===== config.mk =====
export PLATFORM = ihp-sg13g2
export DESIGN_NAME = vif_rx_fifo
export DESIGN_NICKNAME = d
export VERILOG_FILES = /design/src/rtl/vif_pkg.sv /design/src/rtl/vif_fifo_ctrl.sv /design/src/rtl/vif_rx_fifo.sv
export SDC_FILE = /design/constraint.sdc
export NUM_CORES = 1
export LEC_CHECK = 0
export ABC_AREA = 1
export BUFFER_PORTS_ARGS = -buffer_cell sg13g2_buf_2
export CORE_ASPECT_RATIO = 1.2
export CORE_MARGIN = 22
export CORE_UTILIZATION = 61
export DETAILED_ROUTE_END_ITERATION = 16
export MAX_ROUTING_LAYER = Metal4
export PLACE_DENSITY = 0.95
export SLEW_MARGIN = 20
export SYNTH_ARGS = -nofsm -noshare
export SYNTH_HDL_FRONTEND = slang
export SYNTH_SLANG_ARGS = --single-unit

===== constraint.sdc =====
create_clock -name clk -period 2.7 [get_ports clk]
set_clock_uncertainty 0.1 [all_clocks]
set_input_delay 0.135 -clock clk [delete_from_list [all_inputs] [get_ports clk]]
set_output_delay 0.135 -clock clk [all_outputs]
set_load 0.01 [all_outputs]

===== src/rtl/vif_pkg.sv =====
// Shared definitions for the vif stages.
//   VIF_DATA_W  : payload width carried on my_if.data
//   vif_data_t  : payload type
//   vif_state_t : coarse activity state, used by sibling stages
package vif_pkg;

    localparam int unsigned VIF_DATA_W = 8;

    typedef logic [VIF_DATA_W-1:0] vif_data_t;

    typedef enum logic {
        VIF_IDLE,
        VIF_BUSY
    } vif_state_t;

endpackage


===== src/rtl/vif_fifo_ctrl.sv =====
// Pointer/occupancy controller for the vif receive FIFO.
// The storage array lives in the parent; this block only decides when a push or pop
// takes effect and where it lands.
//   clk, rst         : clock, synchronous active-high reset
//   push_req         : producer offers a byte (my_if.valid)
//   pop_req          : consumer takes the head (out_ready)
//   push_en, pop_en  : qualified handshakes for this cycle
//   full, empty      : occupancy flags, derived from the registered level only
//   wr_ptr, rd_ptr   : storage indices, wrap modulo DEPTH
//   level            : occupancy 0..DEPTH
module vif_fifo_ctrl
    import vif_pkg::*;
#(
    parameter  int unsigned DEPTH = 4,
    localparam int unsigned PTR_W = $clog2(DEPTH),
    localparam int unsigned LVL_W = PTR_W + 1
) (
    input  logic             clk,
    input  logic             rst,
    input  logic             push_req,
    input  logic             pop_req,
    output logic             push_en,
    output logic             pop_en,
    output logic             full,
    output logic             empty,
    output logic [PTR_W-1:0] wr_ptr,
    output logic [PTR_W-1:0] rd_ptr,
    output logic [LVL_W-1:0] level
);

    logic [PTR_W-1:0] wr_ptr_q, wr_ptr_d;
    logic [PTR_W-1:0] rd_ptr_q, rd_ptr_d;
    logic [LVL_W-1:0] level_q, level_d;

    // Flags come from registered state only, so ready never depends on valid.
    assign full    = (level_q == LVL_W'(DEPTH));
    assign empty   = (level_q == '0);
    assign push_en = push_req && !full;
    assign pop_en  = pop_req && !empty;

    always_comb begin
        wr_ptr_d = wr_ptr_q;
        rd_ptr_d = rd_ptr_q;
        level_d  = level_q;
        // DEPTH is a power of two, so natural pointer overflow is the wrap.
        if (push_en) wr_ptr_d = wr_ptr_q + PTR_W'(1);
        if (pop_en)  rd_ptr_d = rd_ptr_q + PTR_W'(1);
        unique case ({push_en, pop_en})
            2'b10:   level_d = level_q + LVL_W'(1);
            2'b01:   level_d = level_q - LVL_W'(1);
            default: level_d = level_q;
        endcase
    end

    always_ff @(posedge clk) begin
        if (rst) begin
            wr_ptr_q <= '0;
            rd_ptr_q <= '0;
            level_q  <= '0;
        end else begin
            wr_ptr_q <= wr_ptr_d;
            rd_ptr_q <= rd_ptr_d;
            level_q  <= level_d;
        end
    end

    assign wr_ptr = wr_ptr_q;
    assign rd_ptr = rd_ptr_q;
    assign level  = level_q;

endmodule


===== src/rtl/vif_rx_fifo.sv =====
// Receive stage for my_if producers: sinks data/valid, drives ready, and re-presents the
// bytes on a show-ahead valid/ready port. Hookup: in_data <= vif.data,
// in_valid <= vif.valid, vif.ready <= in_ready.
//   clk, rst             : clock, synchronous active-high reset
//   in_data/valid/ready  : producer side
//   out_data/valid/ready : consumer side; out_data is the head entry, no read latency
//   level                : occupancy 0..DEPTH
//   accepted             : input handshake count, saturating at all-ones
module vif_rx_fifo
    import vif_pkg::*;
#(
    parameter  int unsigned DATA_W = VIF_DATA_W,
    parameter  int unsigned DEPTH  = 4,
    parameter  int unsigned CNT_W  = 16,
    localparam int unsigned PTR_W  = $clog2(DEPTH),
    localparam int unsigned LVL_W  = PTR_W + 1
) (
    input  logic              clk,
    input  logic              rst,
    input  logic [DATA_W-1:0] in_data,
    input  logic              in_valid,
    output logic              in_ready,
    output logic [DATA_W-1:0] out_data,
    output logic              out_valid,
    input  logic              out_ready,
    output logic [LVL_W-1:0]  level,
    output logic [CNT_W-1:0]  accepted
);

    logic             push_en, pop_en, full, empty;
    logic [PTR_W-1:0] wr_ptr, rd_ptr;

    vif_fifo_ctrl #(
        .DEPTH (DEPTH)
    ) u_ctrl (
        .clk      (clk),
        .rst      (rst),
        .push_req (in_valid),
        .pop_req  (out_ready),
        .push_en  (push_en),
        .pop_en   (pop_en),
        .full     (full),
        .empty    (empty),
        .wr_ptr   (wr_ptr),
        .rd_ptr   (rd_ptr),
        .level    (level)
    );

    // Storage is not reset; only entries below level are ever observed.
    logic [DATA_W-1:0] mem_q [DEPTH];

    always_ff @(posedge clk) begin
        if (push_en) mem_q[wr_ptr] <= in_data;
    end

    // Output reads the registered array only, so a byte can't bypass to the output
    // in the cycle it is pushed.
    assign out_data  = mem_q[rd_ptr];
    assign out_valid = !empty;
    assign in_ready  = !full;

    logic [CNT_W-1:0] accepted_q, accepted_d;

    always_comb begin
        accepted_d = accepted_q;
        if (push_en && (accepted_q != '1)) accepted_d = accepted_q + CNT_W'(1);
    end

    always_ff @(posedge clk) begin
        if (rst) accepted_q <= '0;
        else     accepted_q <= accepted_d;
    end

    assign accepted = accepted_q;

endmodule

After elaboration in Yosys (flattened, before gate mapping)
Memories as Yosys holds them, arrays and structs flattened. A register that Yosys moved wholly into a read port is not among the register bits.
Index checks and enable logic that the tools add are counted.

storage, ports and cells
  register bits = 23
  bits in writable memories = 32
  output and inout bits = 29
  logic and storage cells = 26
  memories kept = 1

memory list
  name   depth  bits a word  read ports  clocked after Yosys merged registers in  write ports  line               RTL
  mem_q  4      8            1           1                                        1            vif_rx_fifo.sv:50  logic [DATA_W-1:0] mem_q [DEPTH];

operators by class
  $add $sub $neg = 5
  equal/unequal tests = 4
  mux-type cells = 5
  reduce and logical (&&, ||, !) cells = 7

operator list
  operator               count
  $add 16x1->16 const B  1
  $ne 16x16->1 const B   1
  $pmux 3 s2             1
  $add 2x1->2 const B    2
  $mux 2                 2
  $add 3x1->3 const B    1
  $eq 3x3->1 const B     1
  $logic_and 1x1->1      3
  $logic_not 3->1        1
  $sub 3x1->3 const B    1
  $eq 2x1->1 const B     1
  $eq 2x2->1 const B     1
  $logic_not 1->1        2
  $mux 1                 2
  $reduce_bool 2->1      1

Depth between registers and ports, before layout
Gate-level depths: netlist of run 1.

  word-level depth = 5
  gate-level depth with buffers = 12

By module
Synthesis of run 1 repeated with hierarchy kept, for this count alone.

unflattened totals
  cells, all modules = 330
  area total of the unflattened synthesis = 5007.4 sq um

by module, submodules not included
  module         times used  cells each  area an instance (sq um)  sequential area each (sq um)
  vif_rx_fifo    1           278         4292.6                    2351.5
  vif_fifo_ctrl  1           52          714.9                     342.9

Worst setup path before layout of run 1
No wires, ideal clock.

  path type = reg-to-reg
  start point = register accepted_q[0], in the netlist accepted[0]
  end point = register accepted_q[1], in the netlist accepted[1]
  setup time = 0.120 ns
  arrival = 1.365 ns
  data required time = 2.480 ns
  path slack = 1.115 ns
  stages on the path, launching flop included = 13
  buffers on the path = 2
  period minus slack after synthesis = 1.585 ns
  path through = dfrbpq_1 -> nand2_2 -> nor3_2 -> nand4_1 -> nor3_2 -> nand3_1 -> nor3_2 -> nand3_1 -> buf_4 -> buf_16 -> nand3_1 -> nand2_2 -> nor2_1

on the way
  longest elaborated chain between the ends = 2
  elaborated cells between the ends (all ways) = 3
  classes of those cells = add/sub: 1; eq/ne: 1; reduce/logical: 1

ends and longest elaborated chain
  what                                                                   line               RTL
  start: declaration                                                     vif_rx_fifo.sv:62  logic [CNT_W-1:0] accepted_q, accepted_d;
  start signal: assignment                                               vif_rx_fifo.sv:71  else accepted_q <= accepted_d;
  parallel branches: the longest is 2 deep, another holds $add 16x1->16  -

Several ways; the timed one is not identified.
A chain may end at the register's enable or synchronous reset.

Worst setup path after layout of run 1
  start point = register accepted_q[0], in the netlist accepted[0]
  end point = register accepted_q[12], in the netlist accepted[12]

The elaborated chain is that of the path after synthesis.

==> impl_metrics.ini, run 1 <==
[setup_path]
critical_path_required_ns = 2.80
crit_start = accepted[0]
worstPathMaxFanout = 8
r2r_start = accepted[0]
r2r_setup_slack_ns = 0.67
start_kind = register
crit_type = register to register
cp.arrival_ns = 2.12
end_kind = register

[drt]
top_layer = Metal4
wire_per_inst_um = 20.7
wl_metal4_um = 380
routed_wl_um = 9440
wl_metal3_um = 3540
vias_per_cell = 5.45
post-route-drc-count = 0
dr.pass1.iters = 4
num_vias = 2489
routedLengthmetal2_um = 5520
drt_iter0_markers = 98
final_antenna_net_count = 0

[sta]
maxSlewHeadroom = 0.902
tightest_slew_ns = 0.245
fmax_mhz = 493
drv_fanout = 1
slew_violations = 0
setup_viol = 0
rsz0062_at_grt = false
period_share = 0.751
hold_viol_final = 0
finalSetupTns_ns = 0
layout_min_cycle_time_ns = 2.03

[floorplanning]
die_y_um = 144
pin_count = 41
start_util = 0.621
nWellTaps = 0
dieArea_sq_mm = 0.0182
core-area_sq_mm = 0.00811
rows = 26
die_w_um = 127

[place]
dpl.cell_count = 424
place_area_sq_mm = 0.00579
gp_congestion = 0.630
io_buffers = 40
dp_hpwl_um = 7140

[min_path]
hold_start = out_ready
hp-class = primary input to register

[synthesis]
avgSynthCellArea_sq_um = 15.6
synth_largest_type_area_fraction = 0.554
synth_cell_types = 24
yosys_warnings = 1
synth_cells = 322
ys_seq_elements = 57
ys_top_cells_by_area = dfrbpq_1 (55%), nand2_1 (11%), o21ai_1 (6.5%)
synth-main-ff-cell = dfrbpq_1
syn-cell-area_sq_mm = 0.00504
synth_common_cells = nand2_1 (78), dfrbpq_1 (57), o21ai_1 (36)
synth-seq-area-share = 0.554
yosysMostFrequentCell = nand2_1
yosys.area.top_type = dfrbpq_1

[power]
power.total_uw = 2790
ir_worst_vdd_mv = 4.19
power_density_mw_per_mm2 = 438
leakage_uw = 0.153

[final_layout]
design_area_sq_mm = 0.00637
area_growth_pct = 26.4
antennaDiodeCount = 0
utilization = 0.785
fillCellCount = 321
drive_gt1_frac = 0.149
instances_no_fill = 457
fin_nets = 464

[cts]
cts_buffers = 17
clk_pin_slew_worst_paths_ns = 0.03
clockBufferDepth = 2
hold_buffers = 9
postCtsSetupBuffers = 0
cts_tree = done
cts_resized = 0
clock-sinks = 57
clk_latency_ns = 0.33
htree_levels = 4
root_buffer = buf_4

[status]
violations = max-fanout violations
status = complete, but fails checks

[run]
max-cap-violations = 0

[grt]
antenna_found_initial = 0
grt_pass1_wl_um = 15300
gr-total-overflow = 0
grt_pass1_vias = 2491
grt_max_degree = 17
grt.total_usage = 0.106
registers in the layout, indices dropped and copies added, names as in the netlist, named ones only:
register       count
mem_q             32
u_ctrl.level       3
u_ctrl.wr_ptr      2
accepted          16
u_ctrl.rd_ptr      2
cell families after synthesis:
group,count (synthesis),synth area share
simple gates,134,0.214
flops,57,0.554
buf+inv,46,0.0681
other cells,1,0.00144
xor+xnor,6,0.0173
compound gates,78,0.145
stage by stage:
step | hold slack (ns) | setup WS (ns)
after floorplan | 0.168 | 1.11
after global placement | 0.177 | 0.915
after detailed placement | 0.184 | 0.709
after CTS | 0.0528 | 0.688
after global routing | 0.0780 | 0.454
final | 0.0633 | 0.673
layout by cell type (no fill, tap or decap), types with 3 or more instances in the layout:
cell type,n
a21oi_1,32
a22oi_1,9
buf_1,21
buf_2,40
buf_8,16
dfrbpq_1,57
dlygate4sd3_1,9
inv_1,35
inv_2,3
nand2_1,78
nand2_2,3
nand3_1,13
nor2_1,20
nor2b_1,5
nor3_1,7
nor3_2,4
o21ai_1,36
tiehi,57
xnor2_1,5
per-layer routing:
metal,track usage,vias up
Metal1,-,1307
Metal4,0.00533,0
Metal5,-,-
Metal3,0.0983,82
Metal2,0.218,1100
area by class of cell:
type	instances	area [sq um]	share of cell area
Multi-Input combinational cell	218	1890	0.298
Tie cell	57	414	0.0650
Timing Repair Buffer	70	662	0.104
Inverter	31	174	0.0274
Clock buffer	17	392	0.0616
Clock inverter	7	38.1	0.00598
Sequential cell	57	2790	0.439
worst max-delay path, cell delays in order (launching register included):
cell and delay [ns]:
dfrbpq_1 0.23, nand2_2 0.10, nor3_2 0.11, nand4_1 0.21, nor3_2 0.15, nand3_1 0.19
nor3_2 0.15, nand3_1 0.24, nand2_2 0.07, buf_1 0.16, nand2_1 0.09, a21oi_1 0.08
power breakdown:
group          total (uW)  internal, uW  switching, uW
combinational         515           206            309
sequential           1570          1480           91.4
clock                 699           453            246
total                2790          2140            647
worst paths after layout:
kind | to | cells after the start
min reg2reg | mem_q[2][0] | 2
max reg2reg | accepted[12] | 11
max | accepted[12] | 11
min | register | 5
No activity file was read; power rests on OpenSTA's default activity.
==> inputs of run 2 (changes only) <==
--- a/config.mk
+++ b/config.mk
@@ -5,14 +5,14 @@
 export SDC_FILE = /design/constraint.sdc
 export NUM_CORES = 1
 export LEC_CHECK = 0
-export ABC_AREA = 1
+export ABC_AREA = 0
 export BUFFER_PORTS_ARGS = -buffer_cell sg13g2_buf_2
 export CORE_ASPECT_RATIO = 1.2
 export CORE_MARGIN = 22
-export CORE_UTILIZATION = 61
+export CORE_UTILIZATION = 57
 export DETAILED_ROUTE_END_ITERATION = 16
 export MAX_ROUTING_LAYER = Metal4
-export PLACE_DENSITY = 0.95
+export PLACE_DENSITY = 0.9
 export SLEW_MARGIN = 20
 export SYNTH_ARGS = -nofsm -noshare
 export SYNTH_HDL_FRONTEND = slang
==> constraint.sdc (replaced) <==
create_clock -name clk -period 2.08 [get_ports clk]
set_clock_uncertainty 0.1 [all_clocks]
set_input_delay 0.104 -clock clk [delete_from_list [all_inputs] [get_ports clk]]
set_output_delay 0.104 -clock clk [all_outputs]
set_load 0.01 [all_outputs]
==> impl_metrics.ini, run 2 <==
[setup_path]
cp.arrival_ns = 1.61
crit_end = accepted[8]
r2r_start = accepted[1]
crit_buf_inv = 1
crit_chain = nand4_1, or2_1, buf_1, nor4_1, mux2_1
r2r_setup_slack_ns = 0.57
rr_endpoint = accepted[8]
worstPathMaxFanout = 8
start_kind = register
end_kind = register
crit_start = accepted[1]
cp_num_cells = 5
crit_type = register to register
slowest_delay_ns = 0.26
critical_path_required_ns = 2.19
r2r_cells = 5
cpLargestDelayFamily = simple AND/OR/NAND/NOR gates
critPathSlowestCell = nand4_1

[cts]
cts_tree = done
htree_levels = 4
clk_pin_slew_worst_paths_ns = 0.03
clk_latency_ns = 0.33
root_buffer = buf_4
clock-sinks = 57
clockBufferDepth = 2
cts_buffers = 17

[sta]
maxSlewHeadroom = 0.778
fmax_mhz = 664
setup_ws_ns = 0.575
rsz0062_at_grt = false
setup_viol = 0
period_share = 0.724
whs_ns = 0.218
finalSetupTns_ns = 0
layout_min_cycle_time_ns = 1.51
tightest_slew_ns = 0.556
slew_violations = 0
hold_viol_final = 0
drv_fanout = 1

[grt]
grt_max_degree = 17
grt_pass1_vias = 2213
grt_pass1_wl_um = 14300
antenna_found_initial = 0
grt.total_usage = 0.0944
gr-total-overflow = 0

[drt]
post-route-drc-count = 0
num_vias = 2122
routed_wl_um = 9080
drt_iter0_markers = 111
dr.pass1.iters = 4
final_antenna_net_count = 0
wire_per_inst_um = 24.4
vias_per_cell = 5.70

[synthesis]
synth_largest_type_area_fraction = 0.549
synth-main-ff-cell = dfrbpq_1
yosysMostFrequentCell = dfrbpq_1
synth_cell_types = 34
avgSynthCellArea_sq_um = 21.3
synth_common_cells = dfrbpq_1 (57), mux2_1 (37), nor2_1 (17)
ys_top_cells_by_area = dfrbpq_1 (55%), mux2_1 (13%), mux4_1 (6.0%)
yosys.area.top_type = dfrbpq_1
synth-seq-area-share = 0.549
yosys_warnings = 1
ys_seq_elements = 57
synth_cells = 239
syn-cell-area_sq_mm = 0.00509

[final_layout]
final_cell_mix = dfrbpq_1 (57), tiehi (57), buf_2 (40)
fin_nets = 379
antennaDiodeCount = 0
utilization = 0.737
top_register = mem_q
design_area_sq_mm = 0.00647
largest_register_ffs = 32
drive_gt1_frac = 0.169
area_growth_pct = 27.1

[place]
dp_hpwl_um = 6600
place_area_sq_mm = 0.00586
io_buffers = 40
pre_cts_ws_ns = 0.595
gp_congestion = 0.623

[floorplanning]
die_w_um = 130
pin_count = 41
die_y_um = 147
rows = 27
dieArea_sq_mm = 0.0192
core-area_sq_mm = 0.00877
nWellTaps = 0
start_util = 0.580

[min_path]
hp-class = register to register

[power]
ir_worst_vdd_mv = 3.26
power_density_mw_per_mm2 = 469
leakage_uw = 0.189

[status]
violations = max-fanout violations
status = complete, but fails checks

[run]
max-cap-violations = 0
-- run 2: layout make-up --
cell class              count  area [sq um]
flip-flops and latches     57          2790
fillers                   360          2300
multi-input cells         159          2130
repair buffers             65           644
tie cells                  57           414
clock buffers              17           392
inverters                  10          54.4
clock inverters             7          38.1
-- run 2: how the worst min path moves through the flow --
stage	from	to	slack, ns	cells past startpoint
after floorplan	in_data[0]	mem_q[0][0]	0.13	1
after global placement	rst	u_ctrl.wr_ptr[1]	0.19	2
after detailed placement	rst	u_ctrl.wr_ptr[1]	0.19	2
after CTS	mem_q[3][1]	mem_q[3][1]	0.22	1
after global routing	mem_q[3][1]	mem_q[3][1]	0.22	1
final	accepted[15]	accepted[15]	0.22	2
-- run 2: per-stage QoR --
| step | total power, uW | instances |
|---|---|---|
| 6_report | 3030 | 372 |
| 5_1_grt | 3140 | 372 |
| 4_1_cts | 3050 | 372 |
| 3_5_place_dp | 2130 | 337 |
| 3_3_place_gp | 2100 | 337 |
| 2_1_floorplan | 2020 | 295 |
-- run 2: cell families after synthesis --
| group | share of synthesized area |
|---|---|
| and+or+nand+nor | 0.168 |
| DFF | 0.549 |
| muxes | 0.192 |
| xor gates and xnor gates | 0.00856 |
| AOI/OAI and AO/OA | 0.0506 |
| other | 0.00143 |
| buffers and inverters | 0.0307 |
-- run 2: worst reg2reg max path, stage delays in order (launching register included) --
cell and delay (ns):
dfrbpq_1 0.25, nand4_1 0.26, or2_1 0.18, buf_1 0.15
nor4_1 0.24, mux2_1 0.21
-- run 2: repair_timing --
action / 4_1_cts / 5_1_grt
setup buffers: 0 / 0
hold buffers: 11 / 0
resized for setup: 0 / 0
hold endpoints to repair: 38 / 0
-- run 2: report_power, final --
part	total (uW)	internal (uW)	switching, uW
sequential	1830	1740	84.6
clock	906	588	318
combinational	301	190	112
-- run 2: per-layer routing --
layer / routed length (um) / vias up / GRT usage / part of all wire
Metal3: 3570 / 49 / 0.0924 / 0.39
Metal4: 149 / 0 / 0 / 0.016
Metal2: 5370 / 934 / 0.192 / 0.59
Metal5: 0 / - / - / 0
Metal1: - / 1139 / - / -
==> inputs of run 3 (changes only) <==
--- a/config.mk
+++ b/config.mk
@@ -9,10 +9,10 @@
 export BUFFER_PORTS_ARGS = -buffer_cell sg13g2_buf_2
 export CORE_ASPECT_RATIO = 1.2
 export CORE_MARGIN = 22
-export CORE_UTILIZATION = 57
+export CORE_UTILIZATION = 51
 export DETAILED_ROUTE_END_ITERATION = 16
 export MAX_ROUTING_LAYER = Metal4
-export PLACE_DENSITY = 0.9
+export PLACE_DENSITY = 0.86
 export SLEW_MARGIN = 20
 export SYNTH_ARGS = -nofsm -noshare
 export SYNTH_HDL_FRONTEND = slang
==> constraint.sdc (replaced) <==
create_clock -name clk -period 1.22 [get_ports clk]
set_clock_uncertainty 0.1 [all_clocks]
set_input_delay 0.061 -clock clk [delete_from_list [all_inputs] [get_ports clk]]
set_output_delay 0.061 -clock clk [all_outputs]
set_load 0.01 [all_outputs]
==> impl_metrics.ini, run 3 (synthesis results as in run 2) <==
[status]
status = complete, but fails checks
violations = max-fanout violations

[final_layout]
largest_register_ffs = 32
fillCellCount = 432
final_cell_mix = tiehi (57), dfrbpq_1 (55), buf_2 (44)
drive_gt1_frac = 0.197
top_register = mem_q
design_area_sq_mm = 0.00684
area_growth_pct = 34.5
antennaDiodeCount = 0
fin_nets = 405
layout_commonest_cell = tiehi

[setup_path]
worstPathMaxFanout = 4
cp.arrival_ns = 1.30
r2r_setup_slack_ns = 0.03
critical_path_required_ns = 1.33
crit_end = accepted[7]
start_kind = register
crit_type = register to register
end_kind = register
crit_start = accepted[13]
rr_endpoint = accepted[7]
r2r_cells = 6
r2r_start = accepted[13]

[floorplanning]
nWellTaps = 0
dieArea_sq_mm = 0.0207
start_util = 0.530
rows = 28
pin_count = 41
core-area_sq_mm = 0.00960
die_y_um = 153
die_w_um = 135

[drt]
vias_per_cell = 5.48
post-route-drc-count = 0
drt_iter0_markers = 127
dr.pass1.iters = 4
final_antenna_net_count = 0
routed_wl_um = 9340
num_vias = 2223
wire_per_inst_um = 23.0

[sta]
slew_violations = 0
layout_min_cycle_time_ns = 1.19
whs_ns = 0.127
tightest_slew_ns = 0.256
fmax_mhz = 842
period_share = 0.973
setup_viol = 0
maxSlewHeadroom = 0.898
drv_fanout = 1
setup_ws_ns = 0.0326
hold_viol_final = 0

[place]
dp_hpwl_um = 6780
place_area_sq_mm = 0.00611
gp_congestion = 0.642
io_buffers = 40
pre_cts_ws_ns = 0.0222

[power]
leakage_uw = 0.221
power.total_uw = 5300
ir_worst_vdd_mv = 4.68
power_density_mw_per_mm2 = 775

[grt]
grt_pass1_vias = 2335
antenna_found_initial = 0
grt_max_degree = 17
grt_pass1_wl_um = 14500
grt.total_usage = 0.0894
gr-total-overflow = 0

[min_path]
hp-class = primary input to register

[cts]
clk_latency_ns = 0.33
clockBufferDepth = 2
root_buffer = buf_4
cts_tree = done
clk_pin_slew_worst_paths_ns = 0.03
htree_levels = 4
clock-sinks = 57
cts_buffers = 17

[run]
max-cap-violations = 0
run 3: changes by cell type in the layout (fill, tap and decap cells not counted), sizes merged:
cell,delta
buf,+34
run 3: layout make-up:
type | instances | area, sq um | area share
Tie cell | 57 | 414 | 0.0605
Clock inverter | 7 | 38.1 | 0.00557
Timing Repair Buffer | 91 | 927 | 0.136
Clock buffer | 25 | 450 | 0.0658
Inverter | 10 | 54.4 | 0.00796
Sequential cell | 57 | 2800 | 0.409
Multi-Input combinational cell | 159 | 2160 | 0.316
run 3: critical path, cell delays in order, from the launching register on:
cell and delay [ns]:
dfrbpq_1 0.21, nand3_1 0.17, buf_1 0.14, nor3_2 0.12, buf_2 0.14, nor3_1 0.06, mux2_1 0.13
run 3: power breakdown:
part           internal (uW)  switching (uW)  total, uW
Combinational            342             211        552
Clock                   1080             582       1660
Sequential              2970             118       3090
Total                   4390             911       5300
run 3: stage by stage:
stage / utilization / setup TNS [ns] / std cells
after floorplan: - / -0.0624 / 295
after global placement: 0.636 / 0 / 361
after detailed placement: 0.636 / 0 / 361
after CTS: 0.706 / 0 / 404
after global routing: 0.713 / -0.124 / 406
final: 0.713 / 0 / 406
run 3: layer usage:
| metal | share of wire | wire length, um | vias to the layer above | track usage |
|---|---|---|---|---|
| Metal1 | - | - | 1195 | - |
| Metal2 | 0.58 | 5460 | 999 | 0.179 |
| Metal3 | 0.40 | 3710 | 29 | 0.0890 |
| Metal4 | 0.018 | 165 | 0 | 0 |
| Metal5 | 0 | 0 | - | - |
run 3: worst min path at each step:
stage / to / slack, ns / cells past startpoint / from
global placement: accepted[15] / 0.09 / 2 / rst
detailed placement: accepted[15] / 0.10 / 2 / rst
finish: accepted[15] / 0.13 / 3 / rst
floorplan: mem_q[0][0] / 0.09 / 1 / in_data[0]
CTS: accepted[15] / 0.10 / 3 / rst
global route: accepted[15] / 0.12 / 3 / rst
run 3: timing repair:
item | in CTS | in global routing
pin swaps | 0 | 5
endpoints found under the hold margin | 42 | 0
setup buffers | 0 | 2
resized for setup | 1 | 7
hold buffers | 11 | 0
endpoints found under the setup margin | 8 | 20
